===== src/rtl/alu32_pipe_if.sv =====
// Operation/result bundle between decode/forwarding logic and the execute-stage ALU.
// The master drives one operation per enabled cycle; the slave returns result and flags.
interface alu32_pipe_if;
  logic        en;
  logic [1:0]  ctrl;
  logic [15:0] imm;
  logic [31:0] a;
  logic [31:0] b;
  logic        src;
  logic [31:0] result;
  logic        zero;
  logic        negative;
  logic        overflow;
  logic        carryOut;

  modport master (
    output en, ctrl, imm, a, b, src,
    input  result, zero, negative, overflow, carryOut
  );

  modport slave (
    input  en, ctrl, imm, a, b, src,
    output result, zero, negative, overflow, carryOut
  );
endinterface


===== src/rtl/alu32_pipe.sv =====
// Registered execute-stage ALU: captures operation and operands each enabled cycle,
// then derives result and status flags combinationally from the captured values.
module alu32_pipe (
  input  logic         clk,
  input  logic         rst_n,
  alu32_pipe_if.slave  bus
);

  typedef enum logic [1:0] {
    OP_ADD = 2'b00,
    OP_SUB = 2'b01,
    OP_AND = 2'b10,
    OP_SLT = 2'b11
  } AluOp;

  AluOp        ctrlQ;
  logic [15:0] immQ;
  logic [31:0] aQ;
  logic [31:0] bQ;
  logic        srcQ;

  always_ff @(posedge clk or negedge rst_n) begin
    if (!rst_n) begin
      ctrlQ <= OP_ADD;
      immQ  <= '0;
      aQ    <= '0;
      bQ    <= '0;
      srcQ  <= 1'b0;
    end else if (bus.en) begin
      ctrlQ <= AluOp'(bus.ctrl);
      immQ  <= bus.imm;
      aQ    <= bus.a;
      bQ    <= bus.b;
      srcQ  <= bus.src;
    end
  end

  logic [31:0] opB;
  logic [31:0] addend;
  logic [31:0] sum;
  logic        carry;
  logic        subtract;
  logic        addOvf;
  logic        lessThan;
  logic [31:0] resultC;
  logic        overflowC;
  logic        carryC;

  // SLT reuses the subtract path; its answer is N xor V of a - opB.
  always_comb begin
    opB       = srcQ ? {{16{immQ[15]}}, immQ} : bQ;
    subtract  = (ctrlQ == OP_SUB) || (ctrlQ == OP_SLT);
    addend    = subtract ? ~opB : opB;
    {carry, sum} = {1'b0, aQ} + {1'b0, addend} + {32'b0, subtract};
    addOvf    = (aQ[31] == addend[31]) && (sum[31] != aQ[31]);
    lessThan  = sum[31] ^ addOvf;
    resultC   = sum;
    overflowC = 1'b0;
    carryC    = 1'b0;
    case (ctrlQ)
      OP_ADD, OP_SUB: begin
        resultC   = sum;
        overflowC = addOvf;
        carryC    = carry;
      end
      OP_AND: resultC = aQ & opB;
      OP_SLT: resultC = {31'b0, lessThan};
      default: resultC = sum;
    endcase
  end

  assign bus.result   = resultC;
  assign bus.zero     = (resultC == 32'b0);
  assign bus.negative = resultC[31];
  assign bus.overflow = overflowC;
  assign bus.carryOut = carryC;

endmodule


===== src/flat_wrapper.sv =====
// flat-port wrapper written by rule: the top's interface ports become plain ports
module alu32_pipe_flat 
  (clk, rst_n, bus_en, bus_ctrl, bus_imm, bus_a, bus_b, bus_src, bus_result, bus_zero, bus_negative, bus_overflow, bus_carryOut);
  alu32_pipe_if bus_i ();
  input  logic clk;
  input  logic rst_n;
  input wire logic [$bits(bus_i.en)-1:0] bus_en;
  input wire logic [$bits(bus_i.ctrl)-1:0] bus_ctrl;
  input wire logic [$bits(bus_i.imm)-1:0] bus_imm;
  input wire logic [$bits(bus_i.a)-1:0] bus_a;
  input wire logic [$bits(bus_i.b)-1:0] bus_b;
  input wire logic [$bits(bus_i.src)-1:0] bus_src;
  output wire logic [$bits(bus_i.result)-1:0] bus_result;
  output wire logic [$bits(bus_i.zero)-1:0] bus_zero;
  output wire logic [$bits(bus_i.negative)-1:0] bus_negative;
  output wire logic [$bits(bus_i.overflow)-1:0] bus_overflow;
  output wire logic [$bits(bus_i.carryOut)-1:0] bus_carryOut;
  assign bus_i.en = bus_en;
  assign bus_i.ctrl = bus_ctrl;
  assign bus_i.imm = bus_imm;
  assign bus_i.a = bus_a;
  assign bus_i.b = bus_b;
  assign bus_i.src = bus_src;
  assign bus_result = bus_i.result;
  assign bus_zero = bus_i.zero;
  assign bus_negative = bus_i.negative;
  assign bus_overflow = bus_i.overflow;
  assign bus_carryOut = bus_i.carryOut;
  alu32_pipe u_core (.clk(clk), .rst_n(rst_n), .bus(bus_i));
endmodule

===== config.mk =====
export PLATFORM = asap7
export DESIGN_NAME = alu32_pipe_flat
export DESIGN_NICKNAME = d
export VERILOG_FILES = /design/src/rtl/alu32_pipe_if.sv /design/src/rtl/alu32_pipe.sv /design/src/flat_wrapper.sv
export SDC_FILE = /design/constraint.sdc
export NUM_CORES = 1
export LEC_CHECK = 0
export ABC_CLOCK_PERIOD_IN_PS = 620
export BUFFER_PORTS_ARGS = -buffer_cell BUFx2_ASAP7_75t_R
export CAP_MARGIN = 20
export CORE_MARGIN = 1
export CORE_UTILIZATION = 55
export CORNER = TC
export CTS_BUF_LIST = BUFx4_ASAP7_75t_R
export DETAILED_ROUTE_END_ITERATION = 10
export PLACE_DENSITY_LB_ADDON = 0.25
export SETUP_SLACK_MARGIN = 40.0
export SLEW_MARGIN = 20
export SYNTH_ARGS = -nofsm -noshare
export SYNTH_HDL_FRONTEND = slang
export SYNTH_SLANG_ARGS = --single-unit

===== constraint.sdc =====
# times in ps, capacitances in fF
create_clock -name clk -period 620 [get_ports clk]
set_input_delay 93 -clock clk [delete_from_list [all_inputs] [get_ports clk]]
set_output_delay 93 -clock clk [all_outputs]
set_load 2 [all_outputs]

==> results of run 1 <==
-- cells by family (layout without fill, tap and decap cells) --
family | Yosys count | after routing | synth area share [%]
AND/OR/NAND/NOR | 440 | 440 | 32.0
AO/OA/AOI/OAI | 296 | 296 | 25.4
buffers and inverters | 129 | 446 | 6.76
flip-flops | 83 | 83 | 24.3
XOR/XNOR | 82 | 82 | 10.2
adder cells (fa/ha/maj) | 11 | 11 | 1.17
other | 1 | 83 | 0.0338
-- layout by cell type, fill, tap and decap left out, drive strengths merged, types with 11 or more instances in the layout --
cell         n
XOR2        11
OR2         14
INV         61
NAND2       47
AND3        58
OA211       28
BUF        383
AO32        13
AO21       139
TIEHI       83
DFFASRHQN   83
NOR2       120
OR3         52
OR4         16
XNOR2       71
AOI21       34
OAI21       15
OA21        20
AND4        24
NOR3        14
AND2        72
-- worst paths after layout --
check                        startpoint       endpoint
setup / recovery            u_core.srcQ       bus_zero
hold / removal                 bus_b[8]   u_core.bQ[8]
setup reg to reg            u_core.srcQ    u_core.srcQ
hold reg to reg            u_core.bQ[3]   u_core.bQ[3]
max in group asynchronous         rst_n  u_core.aQ[27]
min in group asynchronous         rst_n   u_core.aQ[4]
-- flip-flops by register name, indices dropped and copies added (netlist names) --
register / count
u_core.aQ: 32
u_core.bQ: 32
u_core.ctrlQ: 2
u_core.immQ: 16
u_core.srcQ: 1
-- layer usage --
layer | track usage (%) | wire length [µm]
M2 | 33.6 | 1230
M3 | 23.1 | 1430
M4 | 3.49 | 481
M5 | 2.13 | 67
M6 | 0 | 0
M7 | 0 | 0
-- per-stage QoR --
| stage | setup slack, ps | cell area, µm² | TNS [ps] | power [W] | utilization [%] |
|---|---|---|---|---|---|
| after CTS | -102 | 165 | -748 | 0.000938 | 71.6 |
| after global routing | -123 | 168 | -1251 | 0.000990 | 72.8 |
| after floorplan | -66.9 | 134 | -66.9 | 0.000602 | - |
| after global placement | -46.1 | 160 | -46.1 | 0.000805 | 69.3 |
| final | -99.6 | 168 | -841 | 0.000958 | 72.8 |
| after detailed placement | -51.2 | 160 | -62.2 | 0.000812 | 69.3 |
-- layout make-up --
cell class / count / area (µm²) / share of cell area, %
Timing Repair Buffer: 374 / 34.9 / 20.7
Clock inverter: 7 / 1.14 / 0.676
Sequential cell: 83 / 31.5 / 18.7
Clock buffer: 9 / 0.919 / 0.546
Tie cell: 83 / 3.63 / 2.16
Multi-Input combinational cell: 829 / 90.4 / 53.7
Tap cell: 112 / 3.27 / 1.94
Inverter: 56 / 2.60 / 1.54
-- critical path, delay by kind of cell, from the launching register on --
kind / cells / cell delay [ps]
buffers and inverters: 5 / 93
adder cells (fa/ha/maj): 2 / 66
AO/OA/AOI/OAI: 5 / 137
AND/OR/NAND/NOR: 6 / 160
XOR/XNOR: 1 / 32
flip-flops: 1 / 68
-- power groups by stage --
stage | clock [W] | combinational (W) | sequential [W]
final | 0.0000980 | 0.000703 | 0.000156
after global routing | 0.000103 | 0.000730 | 0.000157
after CTS | 0.0000977 | 0.000684 | 0.000156
after detailed placement | 0 | 0.000652 | 0.000160
after global placement | 0 | 0.000646 | 0.000159
after floorplan | 0 | 0.000447 | 0.000155
-- what timing repair did --
item                       CTS  global route
setup endpoints to repair   31            32
gates resized for setup     66            21
cloned                       3             0
pin swaps                   49            26
setup buffers                8            12
==> summary.txt, run 1 <==
Synth
  – Post-synth top area share: 24.3%
  – Top-count cell post-synth: AO21x1
  – Syn avg cell area: 0.124 µm²
  – Yosys top cell by area: DFFASRHQNx1
  – Yosys reg bits: 83
  – Synth cell count leaders: AO21x1 (137), NOR2x1 (120), DFFASRHQNx1 (83)
  – Distinct cells, synth: 47
  – Register area share after synthesis: 24.3%
  – Synth area leaders: DFFASRHQNx1 (24%), AO21x1 (9.3%), XNOR2x2 (8.2%), NOR2x1 (8.1%), AND2x2 (4.6%)
  – Synth Instances: 1042
  – Main synth FF type: DFFASRHQNx1
  – Synthesized cell area: 129 µm²
  – Ys Warns: 1
  – FFs w/ async S/R, synth: 100%

Placement
  – RePlAce Congestion: 0.635
  – Placed Cells: 1512
  – PortBufs: 121
  – Post-DP HPWL: 2.57 mm

Timing
  – Worst clock skew: 0 ps
  – Max Clk Rate: 1390 MHz
  – Crit path time final: 720 ps
  – Hold Violations, Final: 0
  – Worst slew pin tran: 207 ps
  – Max_slew headroom: 35.5%
  – RSZ-0062 raised after global routing: true
  – Hold_ws: 40.3 ps
  – Max Slew Vio Count: 0
  – Setup violators final: 22
  – Final Cycle Share: 116%
  – Final WS setup: -99.6 ps

Route
  – Starting DRT DRC Count: 356
  – Final antenna-violating net count: 0
  – DR pass1 iterations: 6
  – Drt wl/cell: 2.07 µm
  – DR DRC count: 0
  – Vias: 11400
  – Via density: 7.35
  – Final wirelength: 3.21 mm

Setup path
  – R2r setup slk: 434 ps
  – Worst path slowest cell: DFFASRHQNx1
  – Crit path DAT: 627 ps
  – Crit path max fanout: 7
  – Worst setup EP type: output pin
  – Worst-path cell chain: BUFx6f > AND2x4 > AO21x1 > XNOR2x2 > INVx2 > FAx1 > INVx1 > MAJx2 > OAI21x1 > AOI211x1 > BUFx6f > OA21x2 > AND3x1 > AO221x1 > OR5x1 > OR5x1 > NOR3x1 > AND2x4 > BUFx6f
  – Crit path launch type: register
  – Reg2Reg Depth: 5
  – Peak per-stage delay on the critical path: 68 ps
  – WS Path Type: register to output pin
  – Most common cell on crit path: BUFx6f
  – Req. time, crit path: 527 ps

Die
  – Die ar.: 301 µm²
  – Row cnt: 56
  – Die width: 17.3 µm
  – Die height: 17.3 µm
  – Initial core utilization: 56.0%
  – Core Region: 231 µm²
  – Top-Level Pins: 122

Run status
  – Status: finished with violations
  – Failing checks: setup timing

CTS
  – Skew-Pair Late Insertion Delay: 65 ps
  – Reg clk slew, reported paths: 31 ps
  – TritonCTS buffer count: 9
  – CTS tree: done
  – CTS HTree Levels: 3
  – Clk sink count: 83
  – Root buffer cell: BUFx4
  – Hold_buf cts: 0
  – CTS max path bufs: 2

Hold path
  – Worst hold stages: 2
  – Min-delay worst type: input port to register

Global routing
  – Largest net degree at the start of global routing: 127
  – First-pass GRT wire length: 5.00 mm
  – Vias in the first global route: 10100
  – Total Routing Usage GR: 12.7%
  – Total grt overflow: 0

Cells and area
  – Finished Layout Cells: 1553
  – Layout area overhead: 30.1%
  – FILL cells: 1185
  – Share of cells above drive strength 1: 45.5%
  – Final net count: 1523
  – Diodes inserted: 0

Power
  – Power density over the cells: 5690 nW/µm²
  – Total net switching power: 0.000398 W
  – Clock share of power: 10.2%
  – VDD IR max: 2.43 mV
  – LEAKAGE: 132 nW
  – Switching Fraction: 41.6%
  – Sequential share of power: 16.3%
  – Gate power share: 73.4%
  – P_int: 0.000560 W

Job
  – Max-cap violations: 0
Note: power is estimated with default switching activity, not from simulation.
==> run 2: changes to the inputs <==
RECOVER_POWER = 50   (was not set)
==> run 2 against run 1 <==
- register-to-register slack got worse by 5 ps
- the flow still finishes with violations (setup timing)
- highest routed layer unchanged
- die area did not move
- final cell count is the same
- combinational power about the same
- sequential share of layout area grew 0.086 points
- clock skew unchanged
- cell area is 0.46% lower
==> summary.txt, run 2 (synthesis gave the netlist of run 1 again) <==
Cells and area
  – Commonest non-fill, non-tap cell in the layout: BUFx3
  – Final instance area: 167 µm²
  – Layout Utilization: 72.5%
  – Final net count: 1523
  – FILL cells: 1192
  – Biggest regs: u_core.aQ x32, u_core.bQ x32, u_core.immQ x16
  – Most frequent cells in the layout: BUFx3 (228), AO21x1 (131), NOR2x1 (119)
  – Diodes inserted: 0
  – Layout area overhead: 29.5%
  – Share of cells above drive strength 1: 45.5%

Global routing
  – Total Routing Usage GR: 12.7%
  – Vias in the first global route: 10100
  – Largest net degree at the start of global routing: 127
  – First-pass GRT wire length: 5.00 mm
  – Total grt overflow: 0

Hold path
  – Hold path start: bus_b[8]
  – Min-delay worst type: input port to register

Setup path
  – Req. time, crit path: 527 ps
  – CP startpoint: u_core.srcQ
  – Crit path max fanout: 7
  – Reg-to-reg startpoint: u_core.srcQ
  – WS Path Type: register to output pin
  – Crit path DAT: 627 ps
  – Worst setup EP type: output pin
  – Crit path launch type: register
  – R2r setup slk: 429 ps

CTS
  – Clk sink count: 83
  – CTS HTree Levels: 3
  – CTS tree: done
  – Skew-Pair Late Insertion Delay: 65 ps
  – CTS max path bufs: 2
  – Reg clk slew, reported paths: 31 ps
  – Hold_buf cts: 0
  – Root buffer cell: BUFx4
  – TritonCTS buffer count: 9

Power
  – LEAKAGE: 130 nW
  – VDD IR max: 2.44 mV
  – Power density over the cells: 5720 nW/µm²
  – Power consumption: 0.000958 W

Timing
  – Crit path time final: 720 ps
  – Hold_ws: 40.3 ps
  – Hold Violations, Final: 0
  – Final WS setup: -100 ps
  – Max_slew headroom: 16.4%
  – Max Clk Rate: 1390 MHz
  – Final Cycle Share: 116%
  – RSZ-0062 raised after global routing: true
  – Setup violators final: 22
  – Worst clock skew: 0 ps
  – Worst slew pin tran: 268 ps
  – Max Slew Vio Count: 0

Route
  – DR WL M4: 485 µm
  – Vias: 11500
  – DR DRC count: 0
  – Drt wl/cell: 2.07 µm
  – Via density: 7.38
  – WL M3: 1.44 mm
  – Final antenna-violating net count: 0
  – M2 Wirelength: 1.23 mm
  – Final wirelength: 3.22 mm
  – DR pass1 iterations: 6
  – Starting DRT DRC Count: 344

Die
  – Die height: 17.3 µm
  – Core Region: 231 µm²
  – Top-Level Pins: 122
  – Initial core utilization: 56.0%
  – Die width: 17.3 µm
  – Row cnt: 56
  – Die ar.: 301 µm²

Placement
  – RePlAce Congestion: 0.635
  – PortBufs: 121
  – Dpl cell area: 160 µm²
  – Dpl ws: -51.2 ps
  – Post-DP HPWL: 2.57 mm

Run status
  – Failing checks: setup timing
  – Status: finished with violations

Job
  – Max-cap violations: 0
-- run 2: cell types whose count changed in the layout (fill, tap and decap cells not counted) --
cell / delta
BUFx2: +3
BUFx24: -2
BUFx5: -1
-- run 2: timing repair --
item                       in CTS  in global routing
pin swaps                      49                 26
cloned                          3                  0
resized for setup              66                 21
setup buffers                   8                 12
setup endpoints to repair      31                 32
-- run 2: metal layers --
metal / global-route usage, % / vias up / share of wire [%]
M1: - / 4373 / -
M2: 33.6 / 6093 / 38
M3: 23.1 / 928 / 45
M4: 3.49 / 60 / 15
M5: 2.13 / 0 / 2.0
M6: 0 / 0 / 0
M7: 0 / - / 0
-- run 2: power breakdown --
part           internal (W)  switching, W  leakage, nW
Sequential         0.000139     0.0000171         14.4
Combinational      0.000386      0.000317          114
Clock             0.0000335     0.0000645         1.96
Total              0.000559      0.000399          130
-- run 2: final timing paths --
check / endpoint / depth (start not counted)
min in group asynchronous: u_core.aQ[4] / 1
max reg2reg: u_core.srcQ / 5
min: u_core.bQ[8] / 2
min reg2reg: u_core.bQ[3] / 2
max: bus_zero / 19
max in group asynchronous: u_core.aQ[27] / 2
-- run 2: worst max-delay path, stage by stage, from the launching register on --
cell and delay (ps):
DFFASRHQNx1 68, BUFx6f 27, AND2x4 20, AO21x1 25, XNOR2x2 32, INVx2 9
FAx1 36, INVx1 16, MAJx2 30, OAI21x1 21, AOI211x1 27, BUFx6f 26
OA21x2 31, AND3x1 19, AO221x1 34, OR5x1 38, OR5x1 47, NOR3x1 16
AND2x4 21, BUFx6f 15
-- run 2: stage by stage --
step | std cells | TNS, ps
3_3_place_gp | 1512 | -46.1
2_1_floorplan | 1124 | -66.9
4_1_cts | 1539 | -748
5_1_grt | 1553 | -1251
6_report | 1553 | -843
3_5_place_dp | 1512 | -62.2
-- run 2: area by class of cell --
cell class	instances	area, µm²	share of cell area [%]
inverter	56	2.60	1.55
timing repair buffer	374	34.1	20.4
multi-input combinational	829	90.4	54.0
tie	83	3.63	2.17
tap	112	3.27	1.95
clock inverter	7	1.14	0.679
clock buffer	9	0.919	0.548
sequential	83	31.5	18.8
==> run 3: changes to the inputs <==
ABC_AREA = 1   (was not set)
CORE_UTILIZATION = 56   (was 55)
CTS_CLUSTER_DIAMETER = 40   (was not set)
==> run 3 against run 2 <==
- the flow finishes with violations (slew limit, setup timing)
- cell area increased by 0.84%
- clock-buffer cell count increased by 1
- hold slack improved by 0.67 ps
- utilization decreased by 4.8 points
- combinational power decreased by 24%
- critical path depth increased by 1
- wire length increased by 2.5%
- clock skew unchanged
- via count increased by 1.3%
- clock power decreased by 7.3%
- critical endpoint unchanged
==> summary.txt, run 3 <==
Power
  – Sequential share of power: 20.5%
  – VDD IR max: 1.72 mV
  – Clock share of power: 11.6%
  – Gate power share: 67.9%
  – Total net switching power: 0.000403 W
  – P_int: 0.000379 W
  – Power consumption: 0.000783 W
  – LEAKAGE: 120 nW
  – Power density over the cells: 4640 nW/µm²
  – Switching Fraction: 51.5%

Placement
  – Post-DP HPWL: 2.67 mm
  – Dpl ws: 18.0 ps
  – PortBufs: 121
  – Dpl cell area: 159 µm²
  – RePlAce Congestion: 0.629

Synth
  – Synth cell count leaders: AOI21x1 (183), NAND2x1 (183), INVx1 (173)
  – Register area share after synthesis: 22.1%
  – Distinct cells, synth: 35
  – FFs w/ async S/R, synth: 100%
  – Syn avg cell area: 0.114 µm²
  – Synth Instances: 1251
  – Yosys reg bits: 83
  – Main synth FF type: DFFASRHQNx1
  – Yosys top cell by area: DFFASRHQNx1
  – Ys Warns: 1
  – Synth area leaders: DFFASRHQNx1 (22%), AOI21x1 (15%), OAI21x1 (12%), NAND2x1 (11%), NOR2x1 (10%)
  – Synthesized cell area: 143 µm²
  – Post-synth top area share: 22.1%

Die
  – Initial core utilization: 57.2%
  – Top-Level Pins: 122
  – Die width: 18.0 µm
  – Die height: 18.0 µm
  – Core Region: 249 µm²
  – Die ar.: 323 µm²
  – Row cnt: 58

Timing
  – Final WS setup: -35.9 ps
  – Max Clk Rate: 1520 MHz
  – Max Slew Vio Count: 92
  – RSZ-0062 raised after global routing: true
  – Final Cycle Share: 106%
  – Hold Violations, Final: 0
  – Worst clock skew: 0 ps
  – Worst slew pin tran: 460 ps
  – Setup violators final: 1
  – Crit path time final: 656 ps
  – Max_slew headroom: -43.8%

Setup path
  – Crit path launch type: register
  – Req. time, crit path: 527 ps
  – Worst setup EP type: output pin
  – Crit path DAT: 563 ps
  – Crit path max fanout: 9
  – WS Path Type: register to output pin

CTS
  – CTS tree: done
  – CTS HTree Levels: 3
  – CTS max path bufs: 2
  – Root buffer cell: BUFx4
  – Clk sink count: 83
  – Skew-Pair Late Insertion Delay: 65 ps
  – TritonCTS buffer count: 9
  – Reg clk slew, reported paths: 28 ps

Global routing
  – Total Routing Usage GR: 12.6%
  – First-pass GRT wire length: 5.24 mm
  – Routing usage on M3: 22.5%
  – Vias in the first global route: 10500
  – Total grt overflow: 0
  – Largest net degree at the start of global routing: 92
  – M4 Use GR: 3.89%
  – GR peak layer: M2
  – M2 Use GR: 33.0%

Cells and area
  – Final instance area: 169 µm²
  – FILL cells: 1451
  – Area of the multi-input gates: 98.9 µm²
  – Layout Utilization: 67.7%
  – Share of cells above drive strength 1: 25.0%
  – Layout area overhead: 18.4%
  – Commonest non-fill, non-tap cell in the layout: AOI21x1
  – Register area: 31.5 µm²
  – Diodes inserted: 0
  – Biggest regs: u_core.aQ x32, u_core.bQ x32, u_core.immQ x16
  – Most frequent cells in the layout: AOI21x1 (183), INVx1 (171), NAND2x1 (160)
  – Final net count: 1613

Route
  – Starting DRT DRC Count: 287
  – Final wirelength: 3.30 mm
  – DR DRC count: 0
  – Vias: 11600
  – Final antenna-violating net count: 0
  – Via density: 7.05
  – Drt wl/cell: 2.00 µm
  – DR pass1 iterations: 4

Run status
  – Failing checks: slew limit, setup timing
  – Status: finished with violations

Job
  – Max-cap violations: 0

Hold path
  – Min-delay worst type: input port to register
run 3: worst paths after layout:
| path | from | to | slack [ps] | depth (start not counted) |
|---|---|---|---|---|
| max | u_core.srcQ | bus_zero | -36 | 20 |
| min | bus_a[2] | u_core.aQ[2] | 41 | 2 |
| max reg2reg | u_core.ctrlQ[0] | u_core.ctrlQ[0] | 421 | 4 |
| min reg2reg | u_core.bQ[22] | u_core.bQ[22] | 76 | 2 |
| max in group asynchronous | rst_n | u_core.aQ[14] | 395 | 2 |
| min in group asynchronous | rst_n | u_core.aQ[29] | 61 | 1 |
run 3: power by group through the flow:
stage | logic (W) | registers (W) | clock network, W
3_3_place_gp | 0.000482 | 0.000164 | 0
2_1_floorplan | 0.000404 | 0.000158 | 0
5_1_grt | 0.000556 | 0.000162 | 0.0000966
4_1_cts | 0.000527 | 0.000160 | 0.0000922
3_5_place_dp | 0.000487 | 0.000164 | 0
6_report | 0.000531 | 0.000161 | 0.0000909
run 3: kinds of logic (layout without fill, tap and decap cells):
logic type	count (synthesis)	in the layout	synth area share, %
and+or+nand+nor	468	468	31.4
AOI/OAI and AO/OA	457	457	36.0
other	1	83	0.0307
buffers and inverters	237	435	9.88
DFF	83	83	22.1
adders and majority gates	1	1	0.143
xor gates and xnor gates	4	4	0.450
run 3: repair_timing:
item / 4_1_cts / 5_1_grt
pin swaps: 34 / 2
setup buffers: 49 / 1
hold buffers: 0 / 0
resized for setup: 74 / 8
setup endpoints to repair: 25 / 28
cloned: 7 / 0
run 3: cell type report:
| cell class | count | area share (%) |
|---|---|---|
| clock inverters | 6 | 0.302 |
| inverters | 178 | 4.79 |
| repair buffers | 239 | 12.8 |
| clock buffers | 10 | 0.604 |
| flip-flops and latches | 83 | 18.6 |
| repair inverters | 2 | 0.112 |
| tie cells | 83 | 2.15 |
| well taps | 116 | 2.00 |
| multi-input cells | 930 | 58.6 |
run 3: per-stage QoR:
stage	setup TNS, ps	hold WS [ps]	std cells
after floorplan	0	71.8	1333
after global placement	0	77.1	1574
after detailed placement	0	77.2	1574
after CTS	-31.0	38.8	1646
after global routing	-107	35.8	1647
final	-35.9	41.0	1647
run 3: worst max-delay path, stage by stage, from the launching register on:
cell and delay (ps):
DFFASRHQNx1 73, BUFx6f 34, BUFx12f 29, OR2x2 27
AOI21x1 18, OAI21x1 23, NAND2x2 27, NOR2x1 19
NAND2x1 22, INVx1 13, AOI21x1 18, BUFx3 24
OAI21x1 14, AND2x2 24, OAI21x1 13, AOI21x1 18
NAND2x1 19, NOR2x1 16, NAND3x1 18, NOR2x1 14
BUFx2 23
run 3: metal layers:
metal | part of all wire (%) | routed length, µm
M5 | 2.1 | 70
M2 | 40 | 1310
M7 | 0 | 0
M4 | 13 | 445
M6 | 0 | 0
M3 | 45 | 1480
